Note: the PDK is modified. The flow below ran on ASAP7 with modified .lib files, in which the cells' delays, pin capacitances and power were randomly rescaled. The results are therefore not those of the original ASAP7. The other PDK files (.lef, .gds, wire RC) are unchanged.

<file path="config.mk">
export PLATFORM = asap7
export DESIGN_NAME = jpeg_bit_packer
export DESIGN_NICKNAME = d
export VERILOG_FILES = /design/src/rtl/jpeg_pkg.sv /design/src/rtl/jpeg_byte_stuffer.sv /design/src/rtl/jpeg_bit_packer.sv
export SDC_FILE = /design/constraint.sdc
export NUM_CORES = 1
export LEC_CHECK = 0
export BUFFER_PORTS_ARGS = -buffer_cell BUFx2_ASAP7_75t_R
export CAP_MARGIN = 5
export CORE_ASPECT_RATIO = 2
export CORE_MARGIN = 1.2
export CORE_UTILIZATION = 30
export CORNER = TC
export CTS_BUF_LIST = BUFx4_ASAP7_75t_R
export DETAILED_ROUTE_END_ITERATION = 8
export PLACE_DENSITY = 0.57
export SLEW_MARGIN = 30
export SYNTH_ARGS = -nofsm -noshare
export SYNTH_HDL_FRONTEND = slang
export SYNTH_SLANG_ARGS = --single-unit
export TC_NLDM_LIB_FILES = /design/modified/asap7sc7p5t_AO_RVT_TT_nldm_211120.lib /design/modified/asap7sc7p5t_INVBUF_RVT_TT_nldm_220122.lib /design/modified/asap7sc7p5t_OA_RVT_TT_nldm_211120.lib /design/modified/asap7sc7p5t_SIMPLE_RVT_TT_nldm_211120.lib /design/modified/asap7sc7p5t_SEQ_RVT_TT_nldm_220123.lib
</file>
<file path="constraint.sdc">
# times in ps, capacitances in fF
create_clock -name clock -period 620 [get_ports clock]
set_input_delay 31 -clock clock [delete_from_list [all_inputs] [get_ports clock]]
set_output_delay 31 -clock clock [all_outputs]
set_load 2 [all_outputs]
</file>
<file path="src/rtl/jpeg_pkg.sv">
// Shared JPEG encoder definitions: packer FSM states, marker/stuff bytes and
// the longest Huffman code length.
package jpeg_pkg;

    localparam int MAX_CODE_LEN = 16;

    localparam logic [7:0] MARKER_PREFIX = 8'hFF;
    localparam logic [7:0] EOI_CODE      = 8'hD9;
    localparam logic [7:0] STUFF_BYTE    = 8'h00;

    typedef enum logic [2:0] {
        ST_RUN,
        ST_STUFF,
        ST_PAD,
        ST_DRAIN,
        ST_EOI_FF,
        ST_EOI_D9,
        ST_DONE
    } packer_state_t;

    // Number of one-bits needed to bring a bit count up to a byte boundary.
    function automatic logic [2:0] pad_count(input logic [2:0] cnt_lsb);
        return 3'd0 - cnt_lsb;
    endfunction

endpackage

</file>
<file path="src/rtl/jpeg_byte_stuffer.sv">
// Output byte register for the bit packer: valid/ready hold, and a 0x00
// inserted after every non-marker 0xFF byte.
module jpeg_byte_stuffer
    import jpeg_pkg::*;
(
    input  logic       clock,
    input  logic       reset,
    input  logic       load_req,
    input  logic [7:0] load_data,
    input  logic       load_marker,
    output logic       load_ack,
    output logic       stuff_set,
    output logic       stuff_pend,
    output logic       idle,
    output logic       out_valid,
    input  logic       out_ready,
    output logic [7:0] out_data,
    output logic       out_marker
);

    logic can_take;

    assign can_take  = !out_valid || out_ready;
    assign load_ack  = load_req && can_take && !stuff_pend;
    assign stuff_set = load_ack && !load_marker && (load_data == MARKER_PREFIX);
    assign idle      = !out_valid && !stuff_pend;

    // A pending stuff byte has priority over any new accumulator byte.
    always_ff @(posedge clock or posedge reset) begin
        if (reset) begin
            out_valid  <= 1'b0;
            out_data   <= '0;
            out_marker <= 1'b0;
            stuff_pend <= 1'b0;
        end else if (stuff_pend && can_take) begin
            out_valid  <= 1'b1;
            out_data   <= STUFF_BYTE;
            out_marker <= 1'b0;
            stuff_pend <= 1'b0;
        end else if (load_ack) begin
            out_valid  <= 1'b1;
            out_data   <= load_data;
            out_marker <= load_marker;
            stuff_pend <= stuff_set;
        end else if (out_valid && out_ready) begin
            out_valid  <= 1'b0;
        end
    end

endmodule

</file>
<file path="src/rtl/jpeg_bit_packer.sv">
// Packs variable-length Huffman codes MSB-first into a stuffed byte stream.
// Optional EOI marker emission on flush: define JPEG_PACKER_EOI_EN.
module jpeg_bit_packer
    import jpeg_pkg::*;
#(
    parameter int ACC_W   = 32,
    parameter int MAX_LEN = MAX_CODE_LEN,
    parameter int LEN_W   = 5
) (
    input  logic               clock,
    input  logic               reset,
    input  logic               in_valid,
    output logic               in_ready,
    input  logic [MAX_LEN-1:0] in_code,
    input  logic [LEN_W-1:0]   in_len,
    input  logic               flush_req,
    output logic               out_valid,
    input  logic               out_ready,
    output logic [7:0]         out_data,
    output logic               out_marker,
    output logic               flush_done,
    output logic               busy
);

    localparam int CNT_W = $clog2(ACC_W + 1);
    localparam logic [CNT_W-1:0] ACC_W_C  = CNT_W'(ACC_W);
    localparam logic [CNT_W-1:0] IN_LIMIT = CNT_W'(ACC_W - MAX_LEN);
    localparam logic [CNT_W-1:0] BYTE_C   = CNT_W'(8);
    localparam logic [LEN_W-1:0] MAX_LEN_C = LEN_W'(MAX_LEN);

`ifdef JPEG_PACKER_EOI_EN
    localparam packer_state_t FLUSH_END = ST_EOI_FF;
`else
    localparam packer_state_t FLUSH_END = ST_DONE;
`endif

    packer_state_t    state;
    logic [ACC_W-1:0] acc, acc_mid, acc_next, app_val;
    logic [CNT_W-1:0] cnt, cnt_mid, cnt_next, app_len, shift;
    logic [LEN_W-1:0] len_eff;
    logic             accept, acc_load, marker_phase;
    logic             load_req, load_ack, load_marker;
    logic [7:0]       load_data;
    logic             stuff_set, stuff_pend, stuffer_idle;

    assign len_eff    = (in_len > MAX_LEN_C) ? MAX_LEN_C : in_len;
    assign in_ready   = (state == ST_RUN) && (cnt <= IN_LIMIT);
    assign accept     = in_valid && in_ready;
    assign busy       = (cnt != '0) || (state != ST_RUN);
    assign flush_done = (state == ST_DONE);

`ifdef JPEG_PACKER_EOI_EN
    logic d9_loaded;
    assign marker_phase = (state == ST_EOI_FF) || ((state == ST_EOI_D9) && !d9_loaded);
`else
    assign marker_phase = 1'b0;
`endif

    assign load_req    = marker_phase || (cnt >= BYTE_C);
    assign load_marker = marker_phase;
    assign load_data   = !marker_phase ? acc[ACC_W-1 -: 8] :
                         (state == ST_EOI_FF) ? MARKER_PREFIX : EOI_CODE;
    assign acc_load    = load_ack && !marker_phase;

    // Valid bits are kept left-aligned; a byte is removed from the top before
    // the new bits (code or pad ones) are appended below the remaining ones.
    always_comb begin
        cnt_mid = acc_load ? cnt - BYTE_C : cnt;
        acc_mid = acc_load ? acc << 8 : acc;
        app_val = '0;
        app_len = '0;
        if (accept) begin
            app_len = CNT_W'(len_eff);
            app_val = ACC_W'(in_code) & ((ACC_W'(1) << len_eff) - ACC_W'(1));
        end else if (state == ST_PAD) begin
            app_len = CNT_W'(pad_count(cnt[2:0]));
            app_val = (ACC_W'(1) << app_len) - ACC_W'(1);
        end
        shift    = ACC_W_C - cnt_mid - app_len;
        acc_next = acc_mid | (app_val << shift);
        cnt_next = cnt_mid + app_len;
    end

    always_ff @(posedge clock or posedge reset) begin
        if (reset) begin
            state <= ST_RUN;
            acc   <= '0;
            cnt   <= '0;
`ifdef JPEG_PACKER_EOI_EN
            d9_loaded <= 1'b0;
`endif
        end else begin
            acc <= acc_next;
            cnt <= cnt_next;
            case (state)
                ST_RUN: begin
                    if (flush_req) begin
                        if (cnt_next == '0 && stuffer_idle && !load_ack)
                            state <= FLUSH_END;
                        else if (cnt_next[2:0] != 3'd0)
                            state <= ST_PAD;
                        else
                            state <= ST_DRAIN;
                    end else if (stuff_set) begin
                        state <= ST_STUFF;
                    end
                end
                ST_STUFF: if (!stuff_pend) state <= ST_RUN;
                ST_PAD:   state <= ST_DRAIN;
                ST_DRAIN: if (cnt == '0 && stuffer_idle) state <= FLUSH_END;
`ifdef JPEG_PACKER_EOI_EN
                ST_EOI_FF: begin
                    if (load_ack) begin
                        state     <= ST_EOI_D9;
                        d9_loaded <= 1'b0;
                    end
                end
                ST_EOI_D9: begin
                    if (!d9_loaded) begin
                        if (load_ack) d9_loaded <= 1'b1;
                    end else if (out_valid && out_ready) begin
                        state <= ST_DONE;
                    end
                end
`endif
                ST_DONE:  state <= ST_RUN;
                default:  state <= ST_RUN;
            endcase
        end
    end

    jpeg_byte_stuffer u_stuffer (
        .clock       (clock),
        .reset       (reset),
        .load_req    (load_req),
        .load_data   (load_data),
        .load_marker (load_marker),
        .load_ack    (load_ack),
        .stuff_set   (stuff_set),
        .stuff_pend  (stuff_pend),
        .idle        (stuffer_idle),
        .out_valid   (out_valid),
        .out_ready   (out_ready),
        .out_data    (out_data),
        .out_marker  (out_marker)
    );

endmodule

</file>
<file path="asap7_excerpts/config.mk">
# From asap7/config.mk (excerpt)
# A value set with ?= is a default, which the design's own settings replace.
export DONT_USE_CELLS          = *x1p*_ASAP7* *xp*_ASAP7*
export DONT_USE_CELLS          += SDF* ICG*
export PLACE_DENSITY ?= 0.60
export MIN_ROUTING_LAYER       ?= M2
export MIN_CLK_ROUTING_LAYER   ?= M4
export MAX_ROUTING_LAYER       ?= M7
</file>
<file path="asap7_excerpts/tech.lef">
# From asap7/lef/asap7_tech_1x_201209.lef (excerpt)
LAYER M2
  TYPE ROUTING ;
  DIRECTION HORIZONTAL ;
  WIDTH 0.018 ;
  PITCH 0.045 0.036 ;
END M2
LAYER M3
  TYPE ROUTING ;
  DIRECTION VERTICAL ;
  PITCH 0.036 ;
  WIDTH 0.018 ;
END M3
LAYER M4
  TYPE ROUTING ;
  DIRECTION HORIZONTAL ;
  PITCH 0.048 ;
  WIDTH 0.024 ;
END M4
LAYER M5
  TYPE ROUTING ;
  DIRECTION VERTICAL ;
  PITCH 0.048 ;
  WIDTH 0.024 ;
END M5
LAYER M6
  TYPE ROUTING ;
  DIRECTION HORIZONTAL ;
  PITCH 0.064 ;
  WIDTH 0.032 ;
END M6
LAYER M7
  TYPE ROUTING ;
  DIRECTION VERTICAL ;
  PITCH 0.064 ;
  WIDTH 0.032 ;
  TYPE ROUTING ;
  DIRECTION VERTICAL ;
END M7
# From asap7/lef/asap7sc7p5t_28_R_1x_220121a.lef (excerpt)
SITE asap7sc7p5t
  CLASS CORE ;
  SIZE 0.054 BY 0.270 ;
END asap7sc7p5t
</file>
<file path="asap7_excerpts/setRC.tcl">
# From asap7/setRC.tcl (excerpt)
# Resistance in kohm and capacitance in fF, per um of wire. Final timing uses extracted values instead.
set_layer_rc -layer M2 -resistance 4.62311E-02 -capacitance 1.84542E-01
set_layer_rc -layer M3 -resistance 3.63251E-02 -capacitance 1.53955E-01
set_layer_rc -layer M4 -resistance 2.03083E-02 -capacitance 1.89434E-01
set_layer_rc -layer M5 -resistance 1.93005E-02 -capacitance 1.71593E-01
set_layer_rc -layer M6 -resistance 1.18619E-02 -capacitance 1.76146E-01
set_layer_rc -layer M7 -resistance 1.25311E-02 -capacitance 1.47030E-01
set_wire_rc -signal -resistance 3.23151E-02 -capacitance 1.73323E-01
set_wire_rc -clock -resistance 5.13971E-02 -capacitance 1.44549E-01
</file>
<file path="asap7_excerpts/modified/cells.lib">
/* modified .lib (not the original values) */
/* Excerpt of the modified library that the flow read. It holds, for a selection of cell families,
   the type with the most total area after synthesis (run 1). It also covers part of the worst setup
   path after synthesis (run 1). Some of that path's arcs have their delay table, with only the
   index points near the path's slews and loads. Of an arc's conditions, only those that set its
   delay on the path are kept. Further tables are examples, with their first few index points only.
   Units and nominal conditions, the same in each file, are given once. Everything else is left out.
   */
/* /design/modified/asap7sc7p5t_AO_RVT_TT_nldm_211120.lib (modified) */
library (asap7sc7p5t_AO_RVT_TT_nldm_211120) {
  delay_model : table_lookup;
  capacitive_load_unit (1,ff);
  leakage_power_unit : "1pW";
  time_unit : "1ps";
  voltage_unit : "1V";
  input_threshold_pct_fall : 50;
  input_threshold_pct_rise : 50;
  nom_voltage : 0.7;
  output_threshold_pct_fall : 50;
  output_threshold_pct_rise : 50;
  slew_lower_threshold_pct_fall : 10;
  slew_lower_threshold_pct_rise : 10;
  slew_upper_threshold_pct_fall : 90;
  slew_upper_threshold_pct_rise : 90;
  lu_table_template (delay_template_7x7_x1) {
    variable_1 : input_net_transition;
    variable_2 : total_output_net_capacitance;
  }
  power_lut_template (power_template_7x7_x1) {
    variable_1 : input_transition_time;
    variable_2 : total_output_net_capacitance;
  }
  cell (AO21x1_ASAP7_75t_R) {
    area : 0.08748;
    leakage_power () {
      value : 112.84;
    }
    pin (Y) {
      direction : output;
      function : "(A1 * A2) + (B)";
      max_capacitance : 46.08;
      internal_power () {
        related_pin : "B";
        when : "(!A1 * !A2)";
        rise_power (power_template_7x7_x1) {
          index_1 ("5, 10");
          index_2 ("0.72, 1.44, 2.88");
          values ( \
            "0.0950077, 0.0988184, 0.101938", \
            "0.0910973, 0.0946928, 0.0979273" \
          );
        }
      }
    }
    pin (A1) {
      direction : input;
      capacitance : 0.405898;
    }
    pin (A2) {
      direction : input;
      capacitance : 0.416115;
    }
    pin (B) {
      direction : input;
      capacitance : 0.416638;
    }
  }
  cell (AO22x1_ASAP7_75t_R) {
    area : 0.13122;
    pin (Y) {
      direction : output;
      function : "(A1 * A2) + (B1 * B2)";
      max_capacitance : 46.08;
      timing () {
        related_pin : "B1";
        timing_sense : positive_unate;
        timing_type : combinational;
        when : "(!A1 * A2 * B2)";
        cell_rise (delay_template_7x7_x1) {
          index_1 ("20, 40");
          index_2 ("0.72, 1.44, 2.88");
          values ( \
            "19.7469, 22.7359, 27.9619", \
            "22.8257, 25.8849, 31.1933" \
          );
        }
      }
    }
    pin (A1) {
      direction : input;
      capacitance : 0.272499;
    }
    pin (A2) {
      direction : input;
      capacitance : 0.29826;
    }
    pin (B1) {
      direction : input;
      capacitance : 0.28976;
    }
    pin (B2) {
      direction : input;
      capacitance : 0.309113;
    }
  }
}
/* /design/modified/asap7sc7p5t_INVBUF_RVT_TT_nldm_220122.lib (modified) */
library (asap7sc7p5t_INVBUF_RVT_TT_nldm_211120) {
  lu_table_template (delay_template_7x7_x1) {
    variable_1 : input_net_transition;
    variable_2 : total_output_net_capacitance;
  }
  power_lut_template (power_template_7x7_x1) {
    variable_1 : input_transition_time;
    variable_2 : total_output_net_capacitance;
  }
  cell (BUFx2_ASAP7_75t_R) {
    area : 0.0729;
    leakage_power () {
      value : 206.003;
    }
    pin (Y) {
      direction : output;
      function : "A";
      max_capacitance : 92.16;
      timing () {
        related_pin : "A";
        timing_sense : positive_unate;
        timing_type : combinational;
        cell_rise (delay_template_7x7_x1) {
          index_1 ("5, 10");
          index_2 ("1.44, 2.88");
          values ( \
            "21.4239, 25.6184", \
            "23.6727, 27.7791" \
          );
        }
      }
      internal_power () {
        related_pin : "A";
        rise_power (power_template_7x7_x1) {
          index_1 ("5, 10, 20");
          index_2 ("1.44, 2.88");
          values ( \
            "0.203338, 0.213062", \
            "0.199073, 0.20799", \
            "0.190196, 0.195888" \
          );
        }
      }
    }
    pin (A) {
      direction : input;
      capacitance : 0.587707;
    }
  }
  cell (INVx1_ASAP7_75t_R) {
    area : 0.04374;
    leakage_power () {
      value : 52.6936;
    }
    pin (Y) {
      direction : output;
      function : "!A";
      max_capacitance : 46.08;
      timing () {
        related_pin : "A";
        timing_sense : negative_unate;
        timing_type : combinational;
        cell_fall (delay_template_7x7_x1) {
          index_1 ("20, 40, 80");
          index_2 ("1.44, 2.88");
          values ( \
            "13.1068, 18.0337", \
            "17.4661, 24.0915", \
            "23.2435, 32.5327" \
          );
        }
      }
    }
    pin (A) {
      direction : input;
      capacitance : 0.595131;
    }
  }
}
/* /design/modified/asap7sc7p5t_OA_RVT_TT_nldm_211120.lib (modified) */
library (asap7sc7p5t_OA_RVT_TT_nldm_211120) {
  lu_table_template (delay_template_7x7_x1) {
    variable_1 : input_net_transition;
    variable_2 : total_output_net_capacitance;
  }
  cell (OA211x2_ASAP7_75t_R) {
    area : 0.11664;
    leakage_power () {
      value : 240.838;
    }
    pin (Y) {
      direction : output;
      function : "(A1 * B * C) + (A2 * B * C)";
      max_capacitance : 92.16;
    }
    pin (A1) {
      direction : input;
      capacitance : 0.507616;
    }
    pin (A2) {
      direction : input;
      capacitance : 0.537584;
    }
    pin (B) {
      direction : input;
      capacitance : 0.409564;
    }
    pin (C) {
      direction : input;
      capacitance : 0.420632;
    }
  }
  cell (OAI21x1_ASAP7_75t_R) {
    area : 0.11664;
    pin (Y) {
      direction : output;
      function : "(!A1 * !A2) + (!B)";
      max_capacitance : 46.08;
      timing () {
        related_pin : "B";
        timing_sense : negative_unate;
        timing_type : combinational;
        when : "(!A1 * A2)";
        cell_rise (delay_template_7x7_x1) {
          index_1 ("20, 40, 80");
          index_2 ("0.72, 1.44");
          values ( \
            "12.4749, 15.2229", \
            "16.5945, 20.5095", \
            "22.1961, 27.6377" \
          );
        }
      }
    }
    pin (A1) {
      direction : input;
      capacitance : 1.1569;
    }
    pin (A2) {
      direction : input;
      capacitance : 0.990597;
    }
    pin (B) {
      direction : input;
      capacitance : 1.30072;
    }
  }
}
/* /design/modified/asap7sc7p5t_SIMPLE_RVT_TT_nldm_211120.lib (modified) */
library (asap7sc7p5t_SIMPLE_RVT_TT_nldm_211120) {
  lu_table_template (delay_template_7x7_x1) {
    variable_1 : input_net_transition;
    variable_2 : total_output_net_capacitance;
  }
  cell (AND2x2_ASAP7_75t_R) {
    area : 0.08748;
    leakage_power () {
      value : 128.816;
    }
    pin (Y) {
      direction : output;
      function : "(A * B)";
      max_capacitance : 92.16;
    }
    pin (A) {
      direction : input;
      capacitance : 0.531659;
    }
    pin (B) {
      direction : input;
      capacitance : 0.578954;
    }
  }
  cell (AND4x2_ASAP7_75t_R) {
    area : 0.11664;
    pin (Y) {
      direction : output;
      function : "(A * B * C * D)";
      max_capacitance : 92.16;
      timing () {
        related_pin : "C";
        timing_sense : positive_unate;
        timing_type : combinational;
        cell_rise (delay_template_7x7_x1) {
          index_1 ("10, 20");
          index_2 ("1.44, 2.88");
          values ( \
            "43.0208, 48.5996", \
            "45.1801, 50.7713" \
          );
        }
      }
    }
    pin (A) {
      direction : input;
      capacitance : 0.653512;
    }
    pin (B) {
      direction : input;
      capacitance : 0.606271;
    }
    pin (C) {
      direction : input;
      capacitance : 0.603551;
    }
    pin (D) {
      direction : input;
      capacitance : 0.622398;
    }
  }
  cell (FAx1_ASAP7_75t_R) {
    area : 0.20412;
    leakage_power () {
      value : 210.067;
    }
    pin (CON) {
      direction : output;
      function : "(!A * !B) + (!A * !CI) + (!B * !CI)";
      max_capacitance : 46.08;
    }
    pin (SN) {
      direction : output;
      function : "(A * B * !CI) + (A * !B * CI) + (!A * B * CI) + (!A * !B * !CI)";
      max_capacitance : 46.08;
      timing () {
        related_pin : "CON";
        timing_sense : negative_unate;
        timing_type : combinational_fall;
        when : "(A * B * !CI)";
        cell_fall (delay_template_7x7_x1) {
          index_1 ("40, 80, 160");
          index_2 ("0.72, 1.44");
          values ( \
            "20.8467, 26.419", \
            "27.1563, 34.8251", \
            "35.1233, 45.5542" \
          );
        }
      }
    }
    pin (A) {
      direction : input;
      capacitance : 1.77215;
    }
    pin (B) {
      direction : input;
      capacitance : 1.93681;
    }
    pin (CI) {
      direction : input;
      capacitance : 1.44963;
    }
  }
  cell (NAND2x1_ASAP7_75t_R) {
    area : 0.08748;
    leakage_power () {
      value : 104.008;
    }
    pin (Y) {
      direction : output;
      function : "(!A) + (!B)";
      max_capacitance : 46.08;
      timing () {
        related_pin : "B";
        timing_sense : negative_unate;
        timing_type : combinational;
        cell_fall (delay_template_7x7_x1) {
          index_1 ("10, 20, 40");
          index_2 ("0.72, 1.44");
          values ( \
            "7.00361, 8.83607", \
            "8.78559, 11.2736", \
            "11.0972, 14.5333" \
          );
        }
      }
    }
    pin (A) {
      direction : input;
      capacitance : 1.0595;
    }
    pin (B) {
      direction : input;
      capacitance : 1.05965;
    }
  }
  cell (NOR2x1_ASAP7_75t_R) {
    area : 0.08748;
    leakage_power () {
      value : 114.067;
    }
    pin (Y) {
      direction : output;
      function : "(!A * !B)";
      max_capacitance : 46.08;
      timing () {
        related_pin : "B";
        timing_sense : negative_unate;
        timing_type : combinational;
        cell_rise (delay_template_7x7_x1) {
          index_1 ("10, 20");
          index_2 ("0.72, 1.44");
          values ( \
            "10.3934, 13.6205", \
            "13.1374, 16.933" \
          );
        }
      }
    }
    pin (A) {
      direction : input;
      capacitance : 0.931265;
    }
    pin (B) {
      direction : input;
      capacitance : 0.945977;
    }
  }
  cell (OR3x1_ASAP7_75t_R) {
    area : 0.08748;
    leakage_power () {
      value : 101.75;
    }
    pin (Y) {
      direction : output;
      function : "(A) + (B) + (C)";
      max_capacitance : 46.08;
    }
    pin (A) {
      direction : input;
      capacitance : 0.443632;
    }
    pin (B) {
      direction : input;
      capacitance : 0.414797;
    }
    pin (C) {
      direction : input;
      capacitance : 0.415011;
    }
  }
  cell (OR5x1_ASAP7_75t_R) {
    area : 0.11664;
    pin (Y) {
      direction : output;
      function : "(A) + (B) + (C) + (D) + (E)";
      max_capacitance : 46.08;
      timing () {
        related_pin : "E";
        timing_sense : positive_unate;
        timing_type : combinational;
        cell_fall (delay_template_7x7_x1) {
          index_1 ("5, 10, 20");
          index_2 ("0.72, 1.44");
          values ( \
            "55.4224, 60.9827", \
            "56.7667, 62.2822", \
            "59.0661, 64.5879" \
          );
        }
      }
    }
    pin (A) {
      direction : input;
      capacitance : 0.387496;
    }
    pin (B) {
      direction : input;
      capacitance : 0.35225;
    }
    pin (C) {
      direction : input;
      capacitance : 0.351004;
    }
    pin (D) {
      direction : input;
      capacitance : 0.351477;
    }
    pin (E) {
      direction : input;
      capacitance : 0.379458;
    }
  }
  cell (TIEHIx1_ASAP7_75t_R) {
    area : 0.04374;
    leakage_power () {
      value : 0.94698;
    }
    pin (H) {
      direction : output;
      function : "1";
    }
  }
  cell (XNOR2x2_ASAP7_75t_R) {
    area : 0.16038;
    leakage_power () {
      value : 243.633;
    }
    pin (Y) {
      direction : output;
      function : "(A * B) + (!A * !B)";
      max_capacitance : 92.16;
      timing () {
        related_pin : "B";
        timing_sense : negative_unate;
        timing_type : combinational;
        when : "!A";
        cell_fall (delay_template_7x7_x1) {
          index_1 ("10, 20");
          index_2 ("1.44, 2.88, 5.76, 11.52");
          values ( \
            "33.4763, 36.8796, 42.4694, 52.1372", \
            "35.9439, 39.37, 44.9524, 54.6212" \
          );
        }
      }
    }
    pin (A) {
      direction : input;
      capacitance : 1.01156;
    }
    pin (B) {
      direction : input;
      capacitance : 0.977962;
    }
  }
}
/* /design/modified/asap7sc7p5t_SEQ_RVT_TT_nldm_220123.lib (modified) */
library (asap7sc7p5t_SEQ_RVT_TT_nldm_220123) {
  lu_table_template (delay_template_7x7) {
    variable_1 : input_net_transition;
    variable_2 : total_output_net_capacitance;
  }
  power_lut_template (passive_power_template_7x1) {
    variable_1 : input_transition_time;
  }
  cell (DFFASRHQNx1_ASAP7_75t_R) {
    area : 0.37908;
    leakage_power () {
      value : 291.441;
    }
    pin (QN) {
      direction : output;
      function : "IQN";
      max_capacitance : 46.08;
      timing () {
        related_pin : "CLK";
        timing_sense : non_unate;
        timing_type : rising_edge;
        cell_rise (delay_template_7x7) {
          index_1 ("5, 10");
          index_2 ("0.72, 1.44");
          values ( \
            "39.4902, 43.4839", \
            "40.8182, 44.8106" \
          );
        }
      }
    }
    pin (CLK) {
      direction : input;
      capacitance : 0.476786;
      internal_power () {
        when : "(!D * !RESETN * !SETN * !QN)";
        rise_power (passive_power_template_7x1) {
          index_1 ("5, 10, 20");
          values ( \
            "0.312406, 0.309006, 0.303297" \
          );
        }
      }
    }
    pin (D) {
      direction : input;
      capacitance : 0.578529;
    }
    pin (RESETN) {
      direction : input;
      capacitance : 0.761984;
    }
    pin (SETN) {
      direction : input;
      capacitance : 1.11183;
    }
    ff (IQN,IQNN) {
      clear : "!SETN";
      clocked_on : "CLK";
      next_state : "!D";
      preset : "!RESETN";
    }
  }
}
</file>
The following results are with the modified .lib, not the original.
# The excerpt's cells in the synthesized netlist (run 1)
# synth_cell_usage
lib_cell	n	total_area_um2
DFFASRHQNx1	51	19.333
BUFx2	64	4.666
AO21x1	43	3.762
NAND2x1	43	3.762
OR3x1	42	3.674
AND2x2	34	2.974
OA211x2	23	2.683
INVx1	37	1.618
FAx1	6	1.225
XNOR2x2	7	1.123
OAI21x1	9	1.050
NOR2x1	9	0.787
AO22x1	3	0.394
OR5x1	3	0.350
AND4x2	1	0.117
TIEHIx1	1	0.044
types not in the excerpt (25)	206	26.608
total	582	74.168

# Worst setup path after synthesis (run 1), arc by arc
# Ideal clock, no wire load.
# synth_launch
path_type	register to register
launch_clock_arrival_ps	0.0
# synth_path_arcs
lib_cell	arc	edges	input_transition_ps	load_fF	cell_delay_ps	t_out_ps
DFFASRHQNx1	CLK -> QN	rise -> rise	0.0	1.32	41.5	41.5
BUFx6f	A -> Y	rise -> rise	19.4	5.52	27.1	68.6
AND4x2	C -> Y	rise -> rise	15.7	2.61	48.8	117.4
OA211x2	A2 -> Y	rise -> rise	26.5	3.71	47.1	164.5
AO22x1	B1 -> Y	rise -> rise	30.4	0.59	20.8	185.3
BUFx2	A -> Y	rise -> rise	9.9	2.43	26.5	211.7
XNOR2x2	B -> Y	rise -> fall	18.5	4.40	41.9	253.7
OR3x1	A -> Y	fall -> fall	20.6	0.58	35.5	289.2
AND2x2	B -> Y	fall -> fall	13.5	1.45	26.0	315.2
FAx1	CI -> CON	fall -> rise	12.5	0.60	22.6	337.7
INVx1	A -> Y	rise -> fall	38.6	1.45	17.2	354.9
FAx1	CI -> CON	fall -> rise	18.7	1.01	28.6	383.5
FAx1	CON -> SN	rise -> fall	46.7	0.99	24.1	407.7
OR3x1	C -> Y	fall -> fall	36.2	0.94	43.0	450.7
NOR2x1	B -> Y	fall -> rise	17.0	1.43	15.9	466.6
NAND2x1	B -> Y	rise -> fall	20.1	0.38	7.6	474.2
OR5x1	E -> Y	fall -> fall	8.4	1.30	60.8	535.0
OAI21x1	B -> Y	fall -> rise	25.4	0.62	13.2	548.2
AND4x1	D -> Y	rise -> rise	25.8	0.58	37.7	585.9
# synth_capture
t_arrival_ps	585.9
t_required_ps	600.6
path_slack_ps	14.7

The following results are with the modified .lib, not the original.
==> summary.md, run 1 <==
| Metric | Value |
|---|---|
| Hold Violations, Final | `0` |
| WP data required | `689 ps` |
| Critical path, cell by cell | `AND5x1, OA211x2, AO22x1, XNOR2x2, OR3x1, AND2x2, FAx1, INVx1, FAx1, OR3x1, NOR2x1, NAND2x1, OR5x1, OAI21x1, AND4x1` |
| Final #Nets | `667` |
| Max FO, Critical Path | `6` |
| Synth Cell Area | `74.2 µm²` |
| Global-route usage over all layers | `6.46%` |
| Die width | `13.5 µm` |
| Tcrit/Tclk final | `97.1%` |
| Setup TNS | `0 ps` |
| Most used DFF post-synth | `DFFASRHQNx1` |
| Syn avg cell area | `0.127 µm²` |
| Crit path from | `state[2]$_DFFE_PP0P_` |
| Num rows | `81` |
| Core Area | `242 µm²` |
| Reg clk slew, reported paths | `39 ps` |
| Share of flip-flops with an asynchronous set or reset | `100%` |
| Drt pass-1 iters | `4` |
| Status | `complete, no violations` |
| Final setup vio count | `0` |
| Largest net degree at the start of global routing | `33` |
| Die area | `333 µm²` |
| Root Buffer | `BUFx4` |
| F_max | `1660 MHz` |
| Distinct cells, synth | `41` |
| Hold Path Class | `primary input to flip-flop` |
| Max clock buf depth | `2` |
| Synthesized instance count | `582` |
| Reg-to-Reg End | `state[2]$_DFFE_PP0P_` |
| First-pass GRT wire length | `2780 µm` |
| Vias in the first global route | `5339` |
| Average wire per standard cell | `2.26 µm` |
| Warnings, synthesis | `1` |
| Worst Skew | `6.90 ps` |
| Fin crit period | `602 ps` |
| Max Cap Viol | `0` |
| Slew Limit Fails | `0` |
| Register area | `19.3 µm²` |
| Worst reg2reg path depth | `15` |
| Flop2flop setup slack | `18 ps` |
| Fill cell count | `1170` |
| Die H | `24.6 µm` |
| Post-DRT Antenna Nets | `0` |
| Worst r2r src | `state[2]$_DFFE_PP0P_` |
| Yosys top cell area share | `26.1%` |
| Via density | `7.26` |
| CTS tree | `done` |
| Clk Latency, worst-skew pair | `80 ps` |
| CTS Buf Count | `5` |
| Finished Core Util | `33.9%` |
| Iteration-0 DRC Markers | `133` |
| Routed Wire Length | `1800 µm` |
| Worst slew pin tran | `177 ps` |
| Startpoint Class | `flip-flop` |
| Crit path to | `state[2]$_DFFE_PP0P_` |
| Area leader, netlist | `DFFASRHQNx1` |
| CP max-delay cell | `DFFASRHQNx1` |
| Commonest non-fill, non-tap cells in the layout | `DFFASRHQNx1, TIEHIx1, NAND2x1, AO21x1` |
| Total I/O pin count | `39` |
| Slew headroom | `44.6%` |
| Share of layout cells above drive strength 1 | `33.5%` |
| ANT cells | `0` |
| Global route total overflow | `0` |
| RD Place Congestion | `0.588` |
| Area of the multi-input gates | `47.7 µm²` |
| Sequential share of the synthesized area | `26.1%` |
| Layout area overhead | `10.7%` |
| PortBufs | `37` |
| Register bit count reported by yosys | `51` |
| Critical Path AT | `671 ps` |
| Vias post-DR | `5793` |
| TritonCTS Sinks | `51` |
| Critical path class | `flip-flop to flip-flop` |
| CP max stage delay | `64 ps` |
| CP Capture Type | `flip-flop` |
| Dpl hpwl | `1480 µm` |
| Htree depth | `2` |
| Synth top area cells | `DFFASRHQNx1, BUFx2, AO21x1, NAND2x1, OR3x1` |
| Initial core utilization | `30.6%` |
| Residual DRC | `0` |
kinds of logic (layout without fill, tap and decap cells):
logic type / after synthesis / after routing / synth area share [%]
AOI/OAI and AO/OA: 193 / 193 / 33.7
buffers and inverters: 108 / 112 / 9.53
adders and majority gates: 7 / 7 / 1.83
and+or+nand+nor: 208 / 208 / 26.0
xor gates and xnor gates: 13 / 13 / 2.81
other: 2 / 52 / 0.118
DFF: 51 / 51 / 26.1
cells in the mapped netlist, drive strengths merged (4+ instances only):
master,n
AND2,34
OA22,5
OAI22,10
AO32,15
NOR2,9
BUF,71
AO31,8
AO21,43
OR2,10
XNOR2,7
XOR2,6
NAND3,4
AND4,20
OA31,8
AOI211,6
NAND2,43
AO222,4
AND3,29
AO221,14
INV,37
AO211,5
OA21,25
FA,6
OA211,23
AND5,9
OR3,42
OR4,4
DFFASRHQN,51
AOI21,10
OAI21,9
repair_timing:
action | CTS | global route
setup buffers | 0 | 4
hold buffers | 5 | 0
hold endpoints to repair | 18 | 0
resized for setup | 0 | 0
setup endpoints to repair | 0 | 1
critical path: cells and delay by family (launching register included):
family,cells,cell delay [ps]
fa+ha+maj,2,86
simple gates,8,290
compound gates,3,90
xor+xnor,1,39
buf+inv,1,19
flops,1,64
state kept, by name, indices dropped and copies added, names as in the netlist:
| register | cells |
|---|---|
| acc | 32 |
| cnt | 6 |
| state | 3 |
| u_stuffer.out_data | 8 |
| u_stuffer.out_valid | 1 |
| u_stuffer.stuff_pend | 1 |
worst min-delay path by stage:
stage	from	slack (ps)	endpoint	depth (start not counted)
floorplan	out_ready	45	u_stuffer.stuff_pend$_DFFE_PP0P_	2
global placement	acc[5]$_DFF_PP0_	49	acc[5]$_DFF_PP0_	1
detailed placement	acc[5]$_DFF_PP0_	49	acc[5]$_DFF_PP0_	1
CTS	out_ready	5	u_stuffer.stuff_pend$_DFFE_PP0P_	4
global route	out_ready	4	u_stuffer.stuff_pend$_DFFE_PP0P_	4
finish	out_ready	8	u_stuffer.stuff_pend$_DFFE_PP0P_	4
area by class of cell:
cell class | instances | share of cell area [%]
Tap cell | 162 | 5.76
Clock inverter | 2 | 0.195
Sequential cell | 51 | 23.6
Clock buffer | 6 | 0.746
Timing Repair Buffer | 67 | 6.89
Inverter | 37 | 1.99
Multi-Input combinational cell | 421 | 58.1
Tie cell | 52 | 2.77
layer usage:
layer | share of wire, % | wire [µm] | GRT usage (%)
M2 | 32 | 574 | 11.5
M3 | 60 | 1080 | 16.1
M4 | 5.3 | 96 | 1.04
M5 | 2.7 | 48 | 1.91
M6 | 0 | 0 | 0
M7 | 0 | 0 | 0
through the flow:
step                worst slack [ps]  hold slack (ps)  area [µm²]  std cells
floorplan                       14.7             44.7        76.4        632
global placement                21.7             48.6        80.1        779
detailed placement              15.1             48.7        80.6        781
CTS                             13.4             4.53        81.7        794
global route                  -0.707             4.42        82.1        798
finish                          18.1             7.91        82.1        798
Power of run 1 is not shown: default switching activity piles up to over one toggle a cycle in this logic, so the estimate is an artifact.
==> run 2, diff against run 1 <==
--- a/config.mk
+++ b/config.mk
@@ -9,11 +9,11 @@
 export CAP_MARGIN = 5
 export CORE_ASPECT_RATIO = 2
 export CORE_MARGIN = 1.2
-export CORE_UTILIZATION = 30
+export CORE_UTILIZATION = 45
 export CORNER = TC
-export CTS_BUF_LIST = BUFx4_ASAP7_75t_R
+export CTS_BUF_LIST = BUFx16f_ASAP7_75t_R
 export DETAILED_ROUTE_END_ITERATION = 8
-export PLACE_DENSITY = 0.57
+export PLACE_DENSITY = 0.75
 export SLEW_MARGIN = 30
 export SYNTH_ARGS = -nofsm -noshare
 export SYNTH_HDL_FRONTEND = slang
The following results are with the modified .lib, not the original.
==> run 2 against run 1 <==
Die area fell by 29%; global-route usage rose by 1.9 points; non-clock buffer count fell by 13; clock-buffer cell count fell by 1; critical path depth did not move; maximum frequency rose by 0.69%; sequential share of layout area rose by 0.27 points; clock skew fell by 2.4 ps; setup slack improved by 4.1 ps; cell count fell by 5.4%.
==> summary.md, run 2 (synthesis results as in run 1) <==
| Metric | Value |
|---|---|
| Status | `complete, no violations (unchanged)` |
| Num rows | `66 (was 81)` |
| Via density | `7.53 (was 7.26)` |
| Vias post-DR | `5685 (was 5793)` |
| CP max stage delay | `63 ps (was 64 ps)` |
| Post-DRT Antenna Nets | `0 (unchanged)` |
| Placed inst area | `78.8 µm² (was 80.6 µm²)` |
| Slew Limit Fails | `0 (unchanged)` |
| Buf/Inv on CP | `1 (unchanged)` |
| Fill cell count | `851 (was 1170)` |
| Worst Skew | `4.46 ps (was 6.90 ps)` |
| Final setup margin | `22.2 ps (was 18.1 ps)` |
| Initial core utilization | `46.2% (was 30.6%)` |
| Vias in the first global route | `5354 (was 5339)` |
| First-pass GRT wire length | `2620 µm (was 2780 µm)` |
| Cts repair resizes | `0 (unchanged)` |
| Slew headroom | `41.7% (was 44.6%)` |
| RSZ-0062 raised after global routing | `false` |
| CP max-delay cell | `DFFASRHQNx1 (unchanged)` |
| Max FO, Critical Path | `7 (was 6)` |
| Total I/O pin count | `39 (unchanged)` |
| Hold Violations, Final | `0 (unchanged)` |
| Final instance area | `81.2 µm² (was 82.1 µm²)` |
| Buffer count from post-CTS setup fixing | `0 (unchanged)` |
| CTS Buf Count | `5 (unchanged)` |
| Area of the multi-input gates | `47.7 µm² (unchanged)` |
| RD Place Congestion | `0.560 (was 0.588)` |
| PortBufs | `37 (unchanged)` |
| Residual DRC | `0 (unchanged)` |
| Critical path class | `flip-flop to flip-flop (unchanged)` |
| Max Cap Viol | `0 (unchanged)` |
| Dpl hpwl | `1370 µm (was 1480 µm)` |
| Die H | `20.6 µm (was 24.6 µm)` |
| DR WL M3 | `1030 µm (was 1080 µm)` |
| Max FFs per register | `32 (unchanged)` |
| Commonest non-fill, non-tap cells in the layout | `DFFASRHQNx1, TIEHIx1, NAND2x1, AO21x1, OR3x1 (was DFFASRHQNx1, TIEHIx1, NAND2x1, AO21x1)` |
| Critical path, cell by cell | `AND5x1, OA211x2, AO22x1, XNOR2x2, OR3x1, AND2x2, FAx1, INVx1, FAx1, OR3x1, NOR2x1, NAND2x1, OR5x1, OAI21x1, AND4x1 (unchanged)` |
| Leading registers by flop count | `acc (32), u_stuffer.out_data (8), cnt (6) (unchanged)` |
| Routed Wire Length | `1670 µm (was 1800 µm)` |
| Largest Register | `acc (unchanged)` |
| Worst slew pin tran | `187 ps (was 177 ps)` |
| Register area | `19.3 µm² (unchanged)` |
| Setup TNS | `0 ps (unchanged)` |
| Reg clk slew, reported paths | `16 ps (was 39 ps)` |
| Largest net degree at the start of global routing | `52 (was 33)` |
| Share of layout cells above drive strength 1 | `32.1% (was 33.5%)` |
| Crit-path leading delay family | `simple AND/OR/NAND/NOR gates (unchanged)` |
| Critical Path AT | `639 ps (was 671 ps)` |
| M4 wire len | `93 µm (was 96 µm)` |
| Global-route usage over all layers | `8.38% (was 6.46%)` |
| CTS hold repair buffers | `0 (was 5)` |
| Average wire per standard cell | `2.21 µm (was 2.26 µm)` |
| Clk Latency, worst-skew pair | `56 ps (was 80 ps)` |
| Global route total overflow | `0 (unchanged)` |
| Final #Nets | `654 (was 667)` |
| Tcrit/Tclk final | `96.4% (was 97.1%)` |
| Startpoint Class | `flip-flop (unchanged)` |
| Die area | `236 µm² (was 333 µm²)` |
| Drt pass-1 iters | `4 (unchanged)` |
| CP Capture Type | `flip-flop (unchanged)` |
| ANT cells | `0 (unchanged)` |
| Place WS | `20.4 ps (was 15.1 ps)` |
| Die width | `11.5 µm (was 13.5 µm)` |
| Hold Path Class | `primary input to async pin (was primary input to flip-flop)` |
| Final setup vio count | `0 (unchanged)` |
| TritonCTS Sinks | `51 (unchanged)` |
| CTS tree | `done (unchanged)` |
| Max clock buf depth | `2 (unchanged)` |
| Iteration-0 DRC Markers | `169 (was 133)` |
| Fin crit period | `598 ps (was 602 ps)` |
| M2 Wirelength | `492 µm (was 574 µm)` |
| Worst hold slack | `2.24 ps (was 7.91 ps)` |
| F_max | `1670 MHz (was 1660 MHz)` |
| Htree depth | `2 (unchanged)` |
| Root Buffer | `BUFx16f (was BUFx4)` |
| Core Area | `161 µm² (was 242 µm²)` |
| Layout area overhead | `9.42% (was 10.7%)` |
| WP data required | `662 ps (was 689 ps)` |
==> run 2: cell count changes in the layout (fill, tap and decap cells not counted) <==
cell / before / now
BUFx16f: 0 / 5
BUFx2: 42 / 37
BUFx3: 21 / 14
BUFx4: 6 / 0
BUFx6f: 2 / 1
INVx3: 1 / 2
INVx4: 1 / 0
INVx5: 0 / 1
==> run 2: worst reg2reg max path: stages (launching register included) <==
cell	delay, ps
DFFASRHQNx1	63
AND5x1	60
OA211x2	51
AO22x1	30
XNOR2x2	37
OR3x1	33
AND2x2	26
FAx1	23
INVx1	18
FAx1	57
OR3x1	45
NOR2x1	17
NAND2x1	8
OR5x1	62
OAI21x1	15
AND4x1	40
==> run 2: area by class of cell <==
class	instances	area share (%)
Clock buffer	5	1.98
Tie cell	52	2.80
Inverter	37	2.01
Tap cell	132	4.74
Timing Repair Buffer	54	5.59
Sequential cell	51	23.8
Clock inverter	3	0.305
Multi-Input combinational cell	421	58.7
==> run 2: through the flow <==
step,utilization (%),std cells
final,50.5,755
after global routing,50.5,755
after CTS,50.2,753
after detailed placement,49.1,745
after global placement,49.1,745
after floorplan,-,632
==> run 2: path summary, 6_finish.rpt <==
kind,from,endpoint,slack (ps),cells after the start
max in group asynchronous,reset,acc[30]$_DFF_PP0_,499,4
max reg2reg,state[0]$_DFFE_PP0P_,state[2]$_DFFE_PP0P_,22,15
min in group clock,flush_req,state[1]$_DFFE_PP0P_,9,2
min,reset,acc[5]$_DFF_PP0_,2,2
min reg2reg,acc[5]$_DFF_PP0_,acc[5]$_DFF_PP0_,49,1
max,state[0]$_DFFE_PP0P_,state[2]$_DFFE_PP0P_,22,15
==> run 2: routing by layer <==
metal	share of wire [%]	vias to the layer above	track usage (%)
M2	30	3218	13.7
M3	62	284	21.9
M6	0	0	0
M4	5.6	33	1.38
M5	2.9	0	2.56
M1	-	2150	-
M7	0	-	0
Power of run 2 is left out for the same reason.
